**src/rtl/fft_pkg.sv**
```systemverilog
// Shared constants and types for the radix-2 butterfly combiner (Q11.5 samples).
package fft_pkg;

    localparam int DATA_WIDTH = 16;
    localparam int FRAC_BITS  = 5;

    // Bit growth of W*Y (ac-bd, ad+bc) and of X +/- WY before saturation.
    localparam int WY_GROWTH  = 1;
    localparam int SUM_GROWTH = 2;

    localparam logic signed [DATA_WIDTH-1:0] Q_MAX = 16'sh7FFF;
    localparam logic signed [DATA_WIDTH-1:0] Q_MIN = 16'sh8000;

    typedef struct packed {
        logic signed [DATA_WIDTH-1:0] re;
        logic signed [DATA_WIDTH-1:0] im;
    } sample_t;

endpackage

```
**src/rtl/fft_sat_add_sub.sv**
```systemverilog
// One butterfly leg: X +/- WY at full width, optional floor halving, then
// saturation back to the data width.
module fft_sat_add_sub #(
    parameter int DATA_WIDTH = 16
) (
    input  logic signed [DATA_WIDTH-1:0] a,
    input  logic signed [DATA_WIDTH:0]   b,
    input  logic                         sub,
    input  logic                         scale,
    output logic signed [DATA_WIDTH-1:0] y,
    output logic                         sat
);
    import fft_pkg::*;

    localparam int SW = DATA_WIDTH + SUM_GROWTH;
    localparam logic signed [SW-1:0] HI = SW'({1'b0, {(DATA_WIDTH-1){1'b1}}});
    localparam logic signed [SW-1:0] LO = ~HI;

    logic signed [SW-1:0] sum;
    logic signed [SW-1:0] shifted;

    always_comb begin
        sum     = '0;
        shifted = '0;
        y       = '0;
        sat     = 1'b0;
        sum     = sub ? (SW'(a) - SW'(b)) : (SW'(a) + SW'(b));
        // Arithmetic shift rounds toward minus infinity.
        shifted = scale ? (sum >>> 1) : sum;
        if (shifted > HI) begin
            y   = HI[DATA_WIDTH-1:0];
            sat = 1'b1;
        end else if (shifted < LO) begin
            y   = LO[DATA_WIDTH-1:0];
            sat = 1'b1;
        end else begin
            y = shifted[DATA_WIDTH-1:0];
        end
    end

endmodule

```
**src/rtl/fft_butterfly_combiner.sv**
```systemverilog
// Radix-2 butterfly back end: aligns X with externally computed products of
// W*Y and produces X+WY / X-WY through two register stages.
module fft_butterfly_combiner #(
    parameter int DATA_WIDTH   = 16,
    parameter int MULT_LATENCY = 2
) (
    input  logic                         clk,
    input  logic                         reset,
    input  logic                         enable,
    input  logic signed [DATA_WIDTH-1:0] x_re,
    input  logic signed [DATA_WIDTH-1:0] x_im,
    input  logic                         scale,
    input  logic signed [DATA_WIDTH-1:0] prod_ac,
    input  logic signed [DATA_WIDTH-1:0] prod_bd,
    input  logic signed [DATA_WIDTH-1:0] prod_ad,
    input  logic signed [DATA_WIDTH-1:0] prod_bc,
    input  logic                         prod_valid,
    input  logic                         clear_flags,
    output logic                         done,
    output logic signed [DATA_WIDTH-1:0] upper_re,
    output logic signed [DATA_WIDTH-1:0] upper_im,
    output logic signed [DATA_WIDTH-1:0] lower_re,
    output logic signed [DATA_WIDTH-1:0] lower_im,
    output logic                         overflow,
    output logic                         align_error
);
    import fft_pkg::*;

    // enable, prod_valid and done are single-cycle qualifiers with no
    // backpressure: the block accepts every cycle and done is a one-cycle strobe.

    localparam int WY_W = DATA_WIDTH + WY_GROWTH;

    typedef struct packed {
        logic                         valid;
        logic                         scale;
        logic signed [DATA_WIDTH-1:0] re;
        logic signed [DATA_WIDTH-1:0] im;
    } dl_t;

    dl_t dl [MULT_LATENCY];
    dl_t tail;

    logic                         s1_valid;
    logic                         s1_scale;
    logic signed [DATA_WIDTH-1:0] s1_x_re;
    logic signed [DATA_WIDTH-1:0] s1_x_im;
    logic signed [WY_W-1:0]       s1_wy_re;
    logic signed [WY_W-1:0]       s1_wy_im;

    logic signed [WY_W-1:0]       wy_re_c;
    logic signed [WY_W-1:0]       wy_im_c;
    logic                         capture;
    logic                         misalign;

    logic signed [DATA_WIDTH-1:0] ure_c, uim_c, lre_c, lim_c;
    logic                         ure_sat, uim_sat, lre_sat, lim_sat;
    logic                         sat_any;

    assign tail     = dl[MULT_LATENCY-1];
    assign capture  = prod_valid & tail.valid;
    assign misalign = prod_valid ^ tail.valid;
    assign wy_re_c  = WY_W'(prod_ac) - WY_W'(prod_bd);
    assign wy_im_c  = WY_W'(prod_ad) + WY_W'(prod_bc);
    assign sat_any  = s1_valid & (ure_sat | uim_sat | lre_sat | lim_sat);

    // X and its control bits ride alongside the multipliers so they arrive
    // in the same cycle as the matching products.
    always_ff @(posedge clk or posedge reset) begin
        if (reset) begin
            for (int i = 0; i < MULT_LATENCY; i++) begin
                dl[i] <= '0;
            end
        end else begin
            dl[0] <= '{valid: enable, scale: scale, re: x_re, im: x_im};
            for (int i = 1; i < MULT_LATENCY; i++) begin
                dl[i] <= dl[i-1];
            end
        end
    end

    always_ff @(posedge clk or posedge reset) begin
        if (reset) begin
            s1_valid <= 1'b0;
            s1_scale <= 1'b0;
            s1_x_re  <= '0;
            s1_x_im  <= '0;
            s1_wy_re <= '0;
            s1_wy_im <= '0;
        end else begin
            s1_valid <= capture;
            if (capture) begin
                s1_scale <= tail.scale;
                s1_x_re  <= tail.re;
                s1_x_im  <= tail.im;
                s1_wy_re <= wy_re_c;
                s1_wy_im <= wy_im_c;
            end
        end
    end

    fft_sat_add_sub #(.DATA_WIDTH(DATA_WIDTH)) u_upper_re (
        .a(s1_x_re), .b(s1_wy_re), .sub(1'b0), .scale(s1_scale), .y(ure_c), .sat(ure_sat)
    );
    fft_sat_add_sub #(.DATA_WIDTH(DATA_WIDTH)) u_upper_im (
        .a(s1_x_im), .b(s1_wy_im), .sub(1'b0), .scale(s1_scale), .y(uim_c), .sat(uim_sat)
    );
    fft_sat_add_sub #(.DATA_WIDTH(DATA_WIDTH)) u_lower_re (
        .a(s1_x_re), .b(s1_wy_re), .sub(1'b1), .scale(s1_scale), .y(lre_c), .sat(lre_sat)
    );
    fft_sat_add_sub #(.DATA_WIDTH(DATA_WIDTH)) u_lower_im (
        .a(s1_x_im), .b(s1_wy_im), .sub(1'b1), .scale(s1_scale), .y(lim_c), .sat(lim_sat)
    );

    always_ff @(posedge clk or posedge reset) begin
        if (reset) begin
            done     <= 1'b0;
            upper_re <= '0;
            upper_im <= '0;
            lower_re <= '0;
            lower_im <= '0;
        end else begin
            done <= s1_valid;
            if (s1_valid) begin
                upper_re <= ure_c;
                upper_im <= uim_c;
                lower_re <= lre_c;
                lower_im <= lim_c;
            end
        end
    end

    // Sticky flags: a set event in the same cycle as clear_flags wins.
    always_ff @(posedge clk or posedge reset) begin
        if (reset) begin
            overflow    <= 1'b0;
            align_error <= 1'b0;
        end else begin
            overflow    <= sat_any  | (overflow    & ~clear_flags);
            align_error <= misalign | (align_error & ~clear_flags);
        end
    end

endmodule

```
**config.mk**
```make
export PLATFORM = ihp-sg13g2
export DESIGN_NAME = fft_butterfly_combiner
export DESIGN_NICKNAME = d
export VERILOG_FILES = /design/src/rtl/fft_pkg.sv /design/src/rtl/fft_sat_add_sub.sv /design/src/rtl/fft_butterfly_combiner.sv
export SDC_FILE = /design/constraint.sdc
export NUM_CORES = 1
export LEC_CHECK = 0
export BUFFER_PORTS_ARGS = -buffer_cell sg13g2_buf_2
export CORE_UTILIZATION = 40
export DETAILED_ROUTE_END_ITERATION = 7
export MAX_ROUTING_LAYER = Metal4
export SLEW_MARGIN = 20
export SYNTH_ARGS = -nofsm -noshare
export SYNTH_HDL_FRONTEND = slang
export SYNTH_HIERARCHICAL = 1
export SYNTH_SLANG_ARGS = --single-unit
```
**constraint.sdc**
```tcl
create_clock -name clk -period 4.15 [get_ports clk]
set_clock_uncertainty 0.15 [all_clocks]
set_input_delay 0.2075 -clock clk [delete_from_list [all_inputs] [get_ports clk]]
set_output_delay 0.2075 -clock clk [all_outputs]
set_load 0.03 [all_outputs]
```
* Word level (Yosys, flattened, before mapping)
Cells that the tools add are included.
** Cells by class
- $lt $le $gt $ge :: 8
- Bitwise logic cells :: 11
- Add/subtract/negate cells :: 6
- Muxes and demuxes :: 20
** Operator list (count)
- 16-bit two-way mux :: 8
- 18-bit by 16-bit greater-than comparator with 1-bit output (second input constant) :: 4
- 18-bit by 16-bit < comparator with 1-bit output (second input constant) :: 4
- 17-bit two-way mux :: 4
- 16-bit by 17-bit adder with 18-bit output :: 2
- 16-bit by 17-bit subtractor with 18-bit output :: 2
- 16-bit by 16-bit adder with 17-bit output :: 1
- 16-bit by 16-bit subtractor with 17-bit output :: 1
- 1-bit two-way mux :: 8
- 1-bit bitwise OR :: 5
- 1-bit AND :: 4
- 1-bit NOT :: 1
- 1-bit bitwise XOR :: 1
** Storage, ports and cells
- Output and inout port bits :: 67
- Register bits :: 203

* Depth between registers and ports, before layout
Gate-level depths: netlist of run 1.
- Depth after elaboration :: 10
- Mapped depth :: 17

* By module
The synthesis of run 1 kept the hierarchy.
** Modules (own cells, without submodules)
- fft_butterfly_combiner :: cells an instance 680, area each 15342.4 um^2, times used 1
- fft_sat_add_sub :: cells an instance 304, area each 3136.9 um^2, times used 4

* Least setup slack after synthesis of run 1
Ideal clock, no wire load.
- Kind :: register to register
- Start point :: register s1_wy_im[2]
- End point :: register upper_im[10]
- Slack :: 1.465 ns
- Cell stages (with the launch flop) :: 16
- Library setup time :: 0.118 ns
- Arrival time :: 2.417 ns
- Path through :: dfrbpq_1 -> nor3_2 -> nand3_1 -> and2_1 -> xnor2_1 -> xnor2_1 -> a221oi_1 -> a21o_2 -> a221oi_1 -> nor4_2 -> a21oi_1 -> or4_1 -> buf_4 -> buf_16 -> o21ai_1 -> mux2_1
** Between the ends
- Cells in the longest elaborated chain, start to end :: 5
- Elaborated cells on any way between the ends :: 6
** Ends and longest elaborated chain
- from (decl) :: RTL line fft_butterfly_combiner.sv:49 : logic signed [WY_W-1:0] s1_wy_im;
- from (signal assigned) :: RTL line fft_butterfly_combiner.sv:97 : s1_wy_im <= wy_im_c;
- 16-bit by 17-bit adder with 18-bit output * :: RTL line fft_sat_add_sub.sv:27 : sum = sub ? (SW'(a) - SW'(b)) : (SW'(a) + SW'(b));
- 17-bit two-way mux :: RTL line fft_sat_add_sub.sv:29 : shifted = scale ? (sum >>> 1) : sum;
- 18-bit by 16-bit < comparator with 1-bit output :: RTL line fft_sat_add_sub.sv:33 : end else if (shifted < LO) begin
- 16-bit two-way mux :: RTL line fft_sat_add_sub.sv:33
- 16-bit two-way mux * :: RTL line fft_sat_add_sub.sv:30 : if (shifted > HI) begin
- net uim_c[10] :: RTL line fft_butterfly_combiner.sv:56 : logic signed [DATA_WIDTH-1:0] ure_c, uim_c, lre_c, lim_c;
- to (signal assigned) :: RTL line fft_butterfly_combiner.sv:126 : upper_im <= uim_c;
- to (decl) :: RTL line fft_butterfly_combiner.sv:21 : output logic signed [DATA_WIDTH-1:0] upper_im,
Mark *: on every way through the listed nets, which the timed path passes. The rest lies on a longest branch.
A chain may end at the register's enable or synchronous reset.

* Worst setup path in the final report of run 1
- Start point :: register s1_wy_im[1]
- End point :: register upper_im[12]
Same word-level chain as after synthesis.

==> results of run 1 <==
cells in the final DEF (no fill, tap or decap), drive strengths merged, types with 60 or more instances in the layout:
cell type / count
buf: 355
dfrbpq: 203
o21ai: 184
xnor2: 173
nor2: 153
nand2: 150
mux2: 134
a21oi: 133
inv: 90
nor2b: 65
nand2b: 63
nor3: 60
layout make-up:
class | count | area, um^2 | area share, %
Multi-Input combinational cell | 1519 | 16580 | 52.25
Sequential cell | 203 | 9945 | 31.35
Timing Repair Buffer | 357 | 3222 | 10.16
Clock buffer | 34 | 1433 | 4.518
Inverter | 90 | 489.9 | 1.544
Tie cell | 8 | 58.06 | 0.1830
power by group through the flow:
stage	Clock [mW]	Sequential, mW	Combinational (mW)
floorplan	0	3.77	2.22
global placement	0	3.50	3.31
detailed placement	0	3.50	3.38
CTS	1.69	3.48	3.41
global route	1.76	3.52	3.78
finish	1.67	3.46	3.41
routing by layer:
metal	GRT usage (%)	routed length, um
Metal5	-	0
Metal4	0.02862	1400
Metal3	14.72	28100
Metal2	18.62	28110
timing repair:
item | in CTS | in global routing
hold buffers | 36 | 0
setup endpoints to repair | 0 | 0
hold endpoints to repair | 36 | 0
setup buffers | 0 | 0
worst max-delay path: stages, from the launching register on:
cell and delay (ns):
dfrbpq_1 0.24, buf_1 0.19, buf_1 0.20, or2_1 0.11, a21oi_1 0.09, o21ai_1 0.16
a221oi_1 0.16, or2_1 0.16, a221oi_1 0.29, a21o_2 0.22, a221oi_1 0.10, nor4_2 0.33
a21oi_1 0.12, or4_1 0.26, buf_1 0.13, buf_1 0.14, o21ai_1 0.07, mux2_1 0.12
final timing paths:
path / start / cells after the start / end
worst max-delay path: s1_wy_im[1]$_DFFE_PP0P_ / 17 / upper_im[12]$_DFFE_PP0P_
worst min-delay path: prod_ac[0] / 4 / s1_wy_re[0]$_DFFE_PP0P_
worst max register to register: s1_wy_im[1]$_DFFE_PP0P_ / 17 / upper_im[12]$_DFFE_PP0P_
worst min register to register: dl[61]$_DFF_PP0_ / 0 / dl[27]$_DFF_PP0_
max in group asynchronous: reset / 6 / upper_re[1]$_DFFE_PP0P_
min in group asynchronous: reset / 2 / dl[42]$_DFF_PP0_
synthesized netlist by cell type (all sizes together):
cell type	count
dfrbpq	203
o21ai	184
xnor2	173
nor2	153
nand2	150
mux2	134
a21oi	133
inv	90
buf	82
nor2b	65
nand2b	63
nor3	60
and2	49
nand3	42
nand4	42
a21o	41
xor2	39
a221oi	36
or2	35
or3	22
a22oi	21
nor4	20
or4	20
nand3b	17
and4	13
and3	7
tiehi	1
tielo	1
state kept, by name, indices dropped and copies added, names as in the netlist:
signal       cells
s1_wy_re        17
s1_x_im         16
s1_valid         1
dl              68
done             1
upper_re        16
lower_im        16
lower_re        16
s1_wy_im        17
overflow         1
s1_scale         1
s1_x_re         16
align_error      1
upper_im        16
logic make-up (layout without fill, tap and decap cells):
family | after synthesis | count (layout)
and+or+nand+nor | 758 | 758
AOI/OAI and AO/OA | 415 | 415
xor gates and xnor gates | 212 | 212
DFF | 203 | 203
buffers and inverters | 172 | 481
muxes | 134 | 134
other | 2 | 8
==> out/results.ini, run 1 <==
[run_status]
status = finished, final reports clean

[detailed_routing]
drtPass1Iterations = 5
drt-initial-drc-count = 768
drc = 0
drtAntennaViolNets = 0
wl_per_cell_um = 26.05
vias_per_cell = 6.356
wl_um = 57610
dr_total_vias = 14054

[layout]
instances_no_fill = 2211
layout-drive-gt1-share_pct = 9.995
nets = 2312
area_growth_syn_to_layout_pct = 13.75
utilization_pct = 46.16
nFillCells = 4148
diodes = 0
design_area_um2 = 31720

[synthesis]
ys_warn_count = 7
synthSimpleGateAreaFrac_pct = 24.79
syn_area_um2 = 27890
synth_comb_area_leader = simple AND/OR/NAND/NOR gates
synthCells = 1896
synth-xor-area-share_pct = 11.03
synth_mux_area_share_pct = 8.717
synth_area_leaders = dfrbpq_1 (36%), xnor2_1 (9.0%), mux2_1 (8.7%)
yosysTopAreaCell = dfrbpq_1
yosysTopAreaCellShare_pct = 35.66
synth_seq_cells = 203
synth-compound-area-share_pct = 14.89
synth_cell_type_count = 36
avgSynthCellArea_um2 = 14.71
seq_area_frac_synth_pct = 35.66

[floorplanning]
core_um2 = 68730
die_h_um = 299.1
dieArea_um2 = 89440
ioPinCount = 169
start_util_pct = 40.58
num_rows = 69
fp.dieW_um = 299.1
taps = 0

[clocking]
cts_made_buffers = 31
cts_tree = built
clkSinkCount = 203
clockBufferDepth = 3
htree_levels = 2
post_cts_resize_count = 0
clock_latency_ns = 0.31
clkTransAtPathRegs_ns = 0.03
root_buffer = buf_8

[power]
peakVddDrop_uv = 8152
p_int_mw = 5.745
swShare_pct = 32.75
clkPwrFrac_pct = 19.6
seq_power_share_pct = 40.5
power_density_nw_per_um2 = 269.4
fin_total_pwr_mw = 8.547
p_comb_share_pct = 39.9
power.switching_mw = 2.799
leakagePower_nw = 2484

[global_routing]
grt.overflow.total = 0
grt_max_degree = 29
grt_pass1_vias = 14260
grt_antenna_before_repair = 0
grt_pass1_wl_um = 90170
grt_usage_pct = 11.41

[run]
cap_viol_max_count = 0

[timing]
relSlewSlack_pct = 84.14
hold_viol_final = 0
fin_ws_ns = 0.7890
fmax_mhz = 297.5
totalNegativeSetupSlack_ns = 0
finalCritPeriodShare_pct = 80.99
finalMaxSlewViolations = 0
rsz0062_at_grt = no
drv_fanout = 0
setup_violations = 0
worst_slew_pin_slew_ns = 0.3976
fin_crit_ns = 3.361
whs_ns = 0.03378

[critical_path]
required_ns = 4.19
crit_fanout = 8
cp.arrival_ns = 3.40
worst-r2r-setup-slack_ns = 0.79
critPathLaunchType = flop
endpoint_kind = flop
path_class = flop to flop

[placement]
portBuffers = 168
gp_congestion = 0.6673
dpl.cell_count = 2141
dp_slack_ns = 0.8444
place_area_um2 = 29700
hpwl_um = 46670

[min_path]
hp-class = primary input to flop

No activity file was read; power rests on OpenSTA's default activity.
==> inputs of run 2 (changes only) <==
--- a/config.mk
+++ b/config.mk
@@ -5,6 +5,7 @@
 export SDC_FILE = /design/constraint.sdc
 export NUM_CORES = 1
 export LEC_CHECK = 0
+export ABC_AREA = 1
 export BUFFER_PORTS_ARGS = -buffer_cell sg13g2_buf_2
 export CORE_UTILIZATION = 40
 export DETAILED_ROUTE_END_ITERATION = 7
==> constraint.sdc (replaced) <==
create_clock -name clk -period 3.3 [get_ports clk]
set_clock_uncertainty 0.15 [all_clocks]
set_input_delay 0.165 -clock clk [delete_from_list [all_inputs] [get_ports clk]]
set_output_delay 0.165 -clock clk [all_outputs]
set_load 0.03 [all_outputs]
==> out/results.ini, run 2 <==
[floorplanning]
fp.dieW_um = 280.0
ioPinCount = 169
num_rows = 64
dieArea_um2 = 78380
start_util_pct = 40.61
core_um2 = 59110
taps = 0
die_h_um = 280.0

[critical_path]
endpoint_kind = flop
cp.arrival_ns = 2.97
worst-r2r-setup-slack_ns = 0.37
crit_fanout = 8
reg2reg_depth = 29
r2r-end = upper_im[3]$_DFFE_PP0P_
required_ns = 3.34
path_common_cell = nand2_1
r2r_start = s1_wy_im[0]$_DFFE_PP0P_
slowest_delay_ns = 0.24
cp_slowest_cell = dfrbpq_1
critPathLaunchType = flop
path_class = flop to flop

[placement]
dpl.cell_count = 1883
portBuffers = 168
hpwl_um = 36640
gp_congestion = 0.6428
dp_slack_ns = 0.3661

[timing]
whs_ns = 0.02418
fin_ws_ns = 0.3717
hold_viol_final = 0
totalNegativeSetupSlack_ns = 0
relSlewSlack_pct = 85.61
fmax_mhz = 341.5
rsz0062_at_grt = no
fin_crit_ns = 2.928
worst_slew_pin_slew_ns = 0.3608
drv_fanout = 0
finalMaxSlewViolations = 0
setup_violations = 0
finalCritPeriodShare_pct = 88.74

[detailed_routing]
dr_total_vias = 10829
drtAntennaViolNets = 0
drc = 0
wl_um = 44060
drt-initial-drc-count = 375
vias_per_cell = 5.519
wl_per_cell_um = 22.46
drtPass1Iterations = 5

[clocking]
cts_tree = built
clkTransAtPathRegs_ns = 0.03
root_buffer = buf_8
clockBufferDepth = 3
clkSinkCount = 203
htree_levels = 2
clock_latency_ns = 0.31
cts_made_buffers = 31

[synthesis]
yosysTopAreaCellShare_pct = 41.43
synth_area_leaders = dfrbpq_1 (41%), nand2_1 (12%), mux2_1 (7.6%)
ys_warn_count = 7
synthTopCellsByCount = nand2_1 (382), dfrbpq_1 (203), inv_1 (148)
ys.flop_type = dfrbpq_1
seq_area_frac_synth_pct = 41.43
yosysTopAreaCell = dfrbpq_1
syn_area_um2 = 24000
synth_seq_cells = 203
synth_cell_type_count = 33
synthCells = 1663
avgSynthCellArea_um2 = 14.43
yosysMostFrequentCell = nand2_1

[min_path]
holdPathStages = 4
hp-class = primary input to flop
hold_end = s1_wy_re[6]$_DFFE_PP0P_
min_from = prod_bd[5]

[power]
power_density_nw_per_um2 = 350.0
peakVddDrop_uv = 13200
leakagePower_nw = 2114

[layout]
final_common_cell = nand2_1
largest_reg_flops = 68
reg_top3 = dl (68), s1_wy_im (17), s1_wy_re (17)
area_growth_syn_to_layout_pct = 16.31
final_cell_mix = nand2_1 (382), dfrbpq_1 (201), buf_2 (169), inv_1 (147), nor2_1 (128)
nets = 2063
largest-register = dl
instances_no_fill = 1962
layout-drive-gt1-share_pct = 17.69
diodes = 0

[global_routing]
grt_pass1_vias = 11382
grt_max_degree = 11
grt.overflow.total = 0
grt_usage_pct = 10.02
grt_antenna_before_repair = 0
grt_pass1_wl_um = 68840

[run_status]
status = finished, final reports clean

[run]
cap_viol_max_count = 0

[run 2: worst max path at each step]
| stage | end | startpoint | cells past startpoint | slack [ns] |
|---|---|---|---|---|
| final | upper_im[3]$_DFFE_PP0P_ | s1_wy_im[0]$_DFFE_PP0P_ | 29 | 0.37 |
| after global routing | upper_im[3]$_DFFE_PP0P_ | s1_wy_im[0]$_DFFE_PP0P_ | 29 | 0.02 |
| after CTS | overflow$_DFF_PP0_ | s1_wy_re[0]$_DFFE_PP0P_ | 29 | 0.37 |
| after detailed placement | overflow$_DFF_PP0_ | s1_wy_re[0]$_DFFE_PP0P_ | 29 | 0.37 |
| after global placement | upper_im[2]$_DFFE_PP0P_ | s1_wy_im[0]$_DFFE_PP0P_ | 29 | 0.46 |
| after floorplan | overflow$_DFF_PP0_ | s1_wy_re[0]$_DFFE_PP0P_ | 29 | 0.74 |
[run 2: worst max-delay path, delay by kind of cell, from the launching register on]
| family | cells | cell delay, ns |
|---|---|---|
| xor gates and xnor gates | 1 | 0.12 |
| and+or+nand+nor | 24 | 1.85 |
| DFF | 1 | 0.24 |
| muxes | 1 | 0.12 |
| buffers and inverters | 3 | 0.36 |
[run 2: repair_timing]
| action | CTS | global route |
|---|---|---|
| hold buffers | 44 | 0 |
| gates resized for setup | 0 | 2 |
| setup buffers | 0 | 1 |
| setup endpoints to repair | 0 | 1 |
| endpoints found under the hold margin | 42 | 0 |
[run 2: per-layer routing]
metal,track usage (%),part of all wire (%),routed length (um),vias to the layer above
Metal1,-,-,-,6016
Metal2,15.08,47,20820,4731
Metal3,13.97,52,22820,82
Metal4,0,0.95,419,0
Metal5,-,0,0,-
[run 2: final cells by class]
class	instances	area, um^2
Clock buffer	34	1433
Timing Repair Buffer	301	2890
Inverter	161	956.2
Fill cell	3545	31190
Sequential cell	203	9948
Multi-Input combinational cell	1255	12630
Tie cell	8	58.06
[run 2: cells by family after synthesis]
kind of cell	count (synthesis)	share of synthesized area, %
mux	101	7.635
simple gates	798	27.64
flops	203	41.43
buf+inv	203	5.881
xor+xnor	160	9.676
other cells	2	0.06047
compound gates	196	7.678
[run 2: power by group]
group,internal (mW),switching [mW]
Sequential,4.02,0.293
Clock,1.38,0.712
Combinational,1.38,1.99
[run 2: stage by stage]
step / power (mW) / cell area (um^2) / util [%]
2_1_floorplan: 6.801 / 24050 / -
3_3_place_gp: 7.651 / 25760 / 43.58
3_5_place_dp: 7.710 / 25760 / 43.58
4_1_cts: 9.848 / 27910 / 47.22
5_1_grt: 10.36 / 27920 / 47.23
6_report: 9.772 / 27920 / 47.23
==> inputs of run 3 (changes only) <==
--- a/config.mk
+++ b/config.mk
@@ -7,9 +7,13 @@
 export LEC_CHECK = 0
 export ABC_AREA = 1
 export BUFFER_PORTS_ARGS = -buffer_cell sg13g2_buf_2
+export CELL_PAD_IN_SITES_DETAIL_PLACEMENT = 1
+export CELL_PAD_IN_SITES_GLOBAL_PLACEMENT = 1
 export CORE_UTILIZATION = 40
+export CTS_CLUSTER_SIZE = 6
 export DETAILED_ROUTE_END_ITERATION = 7
 export MAX_ROUTING_LAYER = Metal4
+export PLACE_DENSITY_LB_ADDON = 0.1
 export SLEW_MARGIN = 20
 export SYNTH_ARGS = -nofsm -noshare
 export SYNTH_HDL_FRONTEND = slang
==> out/results.ini, run 3 (same netlist as run 2, synthesis figures left out) <==
[run_status]
status = finished, final reports clean

[min_path]
hp-class = primary input to flop
min_from = prod_bd[4]
holdPathStages = 4
hold_end = s1_wy_re[4]$_DFFE_PP0P_

[timing]
totalNegativeSetupSlack_ns = 0
finalCritPeriodShare_pct = 88.44
fmax_mhz = 342.7
hold_viol_final = 0
fin_crit_ns = 2.918
relSlewSlack_pct = 88.59
finalMaxSlewViolations = 0
rsz0062_at_grt = no
setup_violations = 0
worst_slew_pin_slew_ns = 0.2862
drv_fanout = 0

[detailed_routing]
wl_per_cell_um = 24.60
dr_total_vias = 11099
drc = 0
wl_metal4_um = 307
dr_wl_metal3_um = 25480
drt-metal2-wl_um = 22920
vias_per_cell = 5.606
drt-initial-drc-count = 381
top_layer = Metal4
drtAntennaViolNets = 0
drtPass1Iterations = 5
wl_um = 48700

[critical_path]
cp_top_family = simple AND/OR/NAND/NOR gates
crit_fanout = 8
worst-r2r-setup-slack_ns = 0.38
crit_buf_inv = 3
r2r-end = upper_im[10]$_DFFE_PP0P_
endpoint_kind = flop
slowest_delay_ns = 0.25
critPathLaunchType = flop
required_ns = 3.34
cp_slowest_cell = dfrbpq_1
reg2reg_depth = 27
r2r_start = s1_wy_im[0]$_DFFE_PP0P_
cp.arrival_ns = 2.96
path_class = flop to flop
path_common_cell = nand3_1

[clocking]
clockBufferDepth = 3
clock_latency_ns = 0.30
clkTransAtPathRegs_ns = 0.02
htree_levels = 3
cts_tree = built
cts_made_buffers = 43
root_buffer = buf_8
clkSinkCount = 203

[layout]
seq_area_um2 = 9945
diodes = 0
area_growth_syn_to_layout_pct = 18.82
nets = 2077
final_common_cell = nand2_1
largest-register = dl
multi_input_area_um2 = 12630
reg_top3 = dl (68), s1_wy_im (17), s1_wy_re (17)
design_area_um2 = 28520
final_cell_mix = nand2_1 (382), dfrbpq_1 (203), buf_2 (170), inv_1 (148), nor2_1 (128)
largest_reg_flops = 68
nFillCells = 4123
layout-drive-gt1-share_pct = 18.23

[global_routing]
grt_antenna_before_repair = 0
grt_pass1_vias = 12368
grt.overflow.total = 0
grt_max_degree = 11
grt_usage_pct = 11.30
grt_pass1_wl_um = 77230

[floorplanning]
ioPinCount = 169
taps = 0
dieArea_um2 = 78380
fp.dieW_um = 280.0
num_rows = 64
start_util_pct = 40.61
die_h_um = 280.0
core_um2 = 59110

[placement]
portBuffers = 168
place_area_um2 = 25780
gp_congestion = 0.6754
hpwl_um = 40030

[power]
peakVddDrop_uv = 17850
leakagePower_nw = 1919
power_density_nw_per_um2 = 369.2

[run]
cap_viol_max_count = 0

-- run 3: cell count changes in the layout (fill, tap and decap cells not counted) --
cell	before	now
buf_1	88	90
buf_16	29	40
buf_2	169	170
buf_8	5	9
dfrbpq_1	201	203
dfrbpq_2	2	0
dlygate4sd3_1	44	43
inv_1	147	148
-- run 3: worst register-to-register path, stage delays in order (launching register included) --
cell	delay, ns
dfrbpq_1	0.25
nor2_2	0.10
nand3_1	0.15
nor2_2	0.11
nand2_2	0.07
nor2_2	0.09
nand3_1	0.13
nor2_2	0.10
nor2_1	0.06
xnor2_1	0.13
or2_1	0.12
nand2_1	0.05
inv_1	0.05
nand3_1	0.12
nand2_2	0.05
nand3_1	0.11
nand2_2	0.07
nand2_2	0.06
nand3_1	0.06
nand3_1	0.11
nand2_1	0.09
inv_1	0.05
nand2_1	0.04
nand2b_1	0.07
nand2b_2	0.08
buf_2	0.14
nand2_1	0.08
mux2_1	0.11
-- run 3: worst max-delay path by stage --
stage                                  from                        to  slack (ns)  cells past startpoint
floorplan           s1_wy_re[0]$_DFFE_PP0P_        overflow$_DFF_PP0_        0.74                     29
global placement    s1_wy_im[0]$_DFFE_PP0P_  upper_im[10]$_DFFE_PP0P_        0.42                     28
detailed placement  s1_wy_im[0]$_DFFE_PP0P_  upper_im[10]$_DFFE_PP0P_        0.32                     27
CTS                 s1_wy_im[0]$_DFFE_PP0P_  upper_im[10]$_DFFE_PP0P_        0.33                     27
global route        s1_wy_im[0]$_DFFE_PP0P_  upper_im[10]$_DFFE_PP0P_        0.02                     27
finish              s1_wy_im[0]$_DFFE_PP0P_  upper_im[10]$_DFFE_PP0P_        0.38                     27
-- run 3: cell type report --
class,count,share of cell area [%]
multi-input combinational,1255,44.29
sequential,203,34.87
timing repair buffer,303,10.16
clock buffer,49,7.106
inverter,161,3.353
tie,8,0.2036
clock inverter,1,0.01909
-- run 3: metrics by stage --
step / setup slack (ns) / util [%] / std cells / hold WS [ns] / total power [mW]
CTS: 0.3310 / 48.25 / 1980 / 0.008482 / 10.63
global route: 0.01537 / 48.25 / 1980 / 0.007129 / 11.17
finish: 0.3816 / 48.25 / 1980 / 0.02922 / 10.53
detailed placement: 0.3244 / 43.62 / 1887 / 0.03477 / 7.790
global placement: 0.4248 / 43.62 / 1887 / 0.03433 / 7.722
floorplan: 0.7381 / - / 1669 / 0.03358 / 6.801
-- run 3: repair_timing --
item,in CTS,in global routing
hold buffers,43,0
endpoints found under the setup margin,0,2
resized for setup,0,1
setup buffers,0,0
endpoints found under the hold margin,39,0
-- run 3: where the power goes --
group	total (mW)	internal, mW	switching (mW)
combinational	3.43	1.38	2.05
clock	2.79	1.95	0.840
sequential	4.31	4.02	0.291
-- run 3: layer usage --
layer   GRT usage, %  vias to the layer above
Metal3         15.67                       56
Metal4             0                        0
Metal5             -                        -
Metal1             -                     6061
Metal2         17.12                     4982
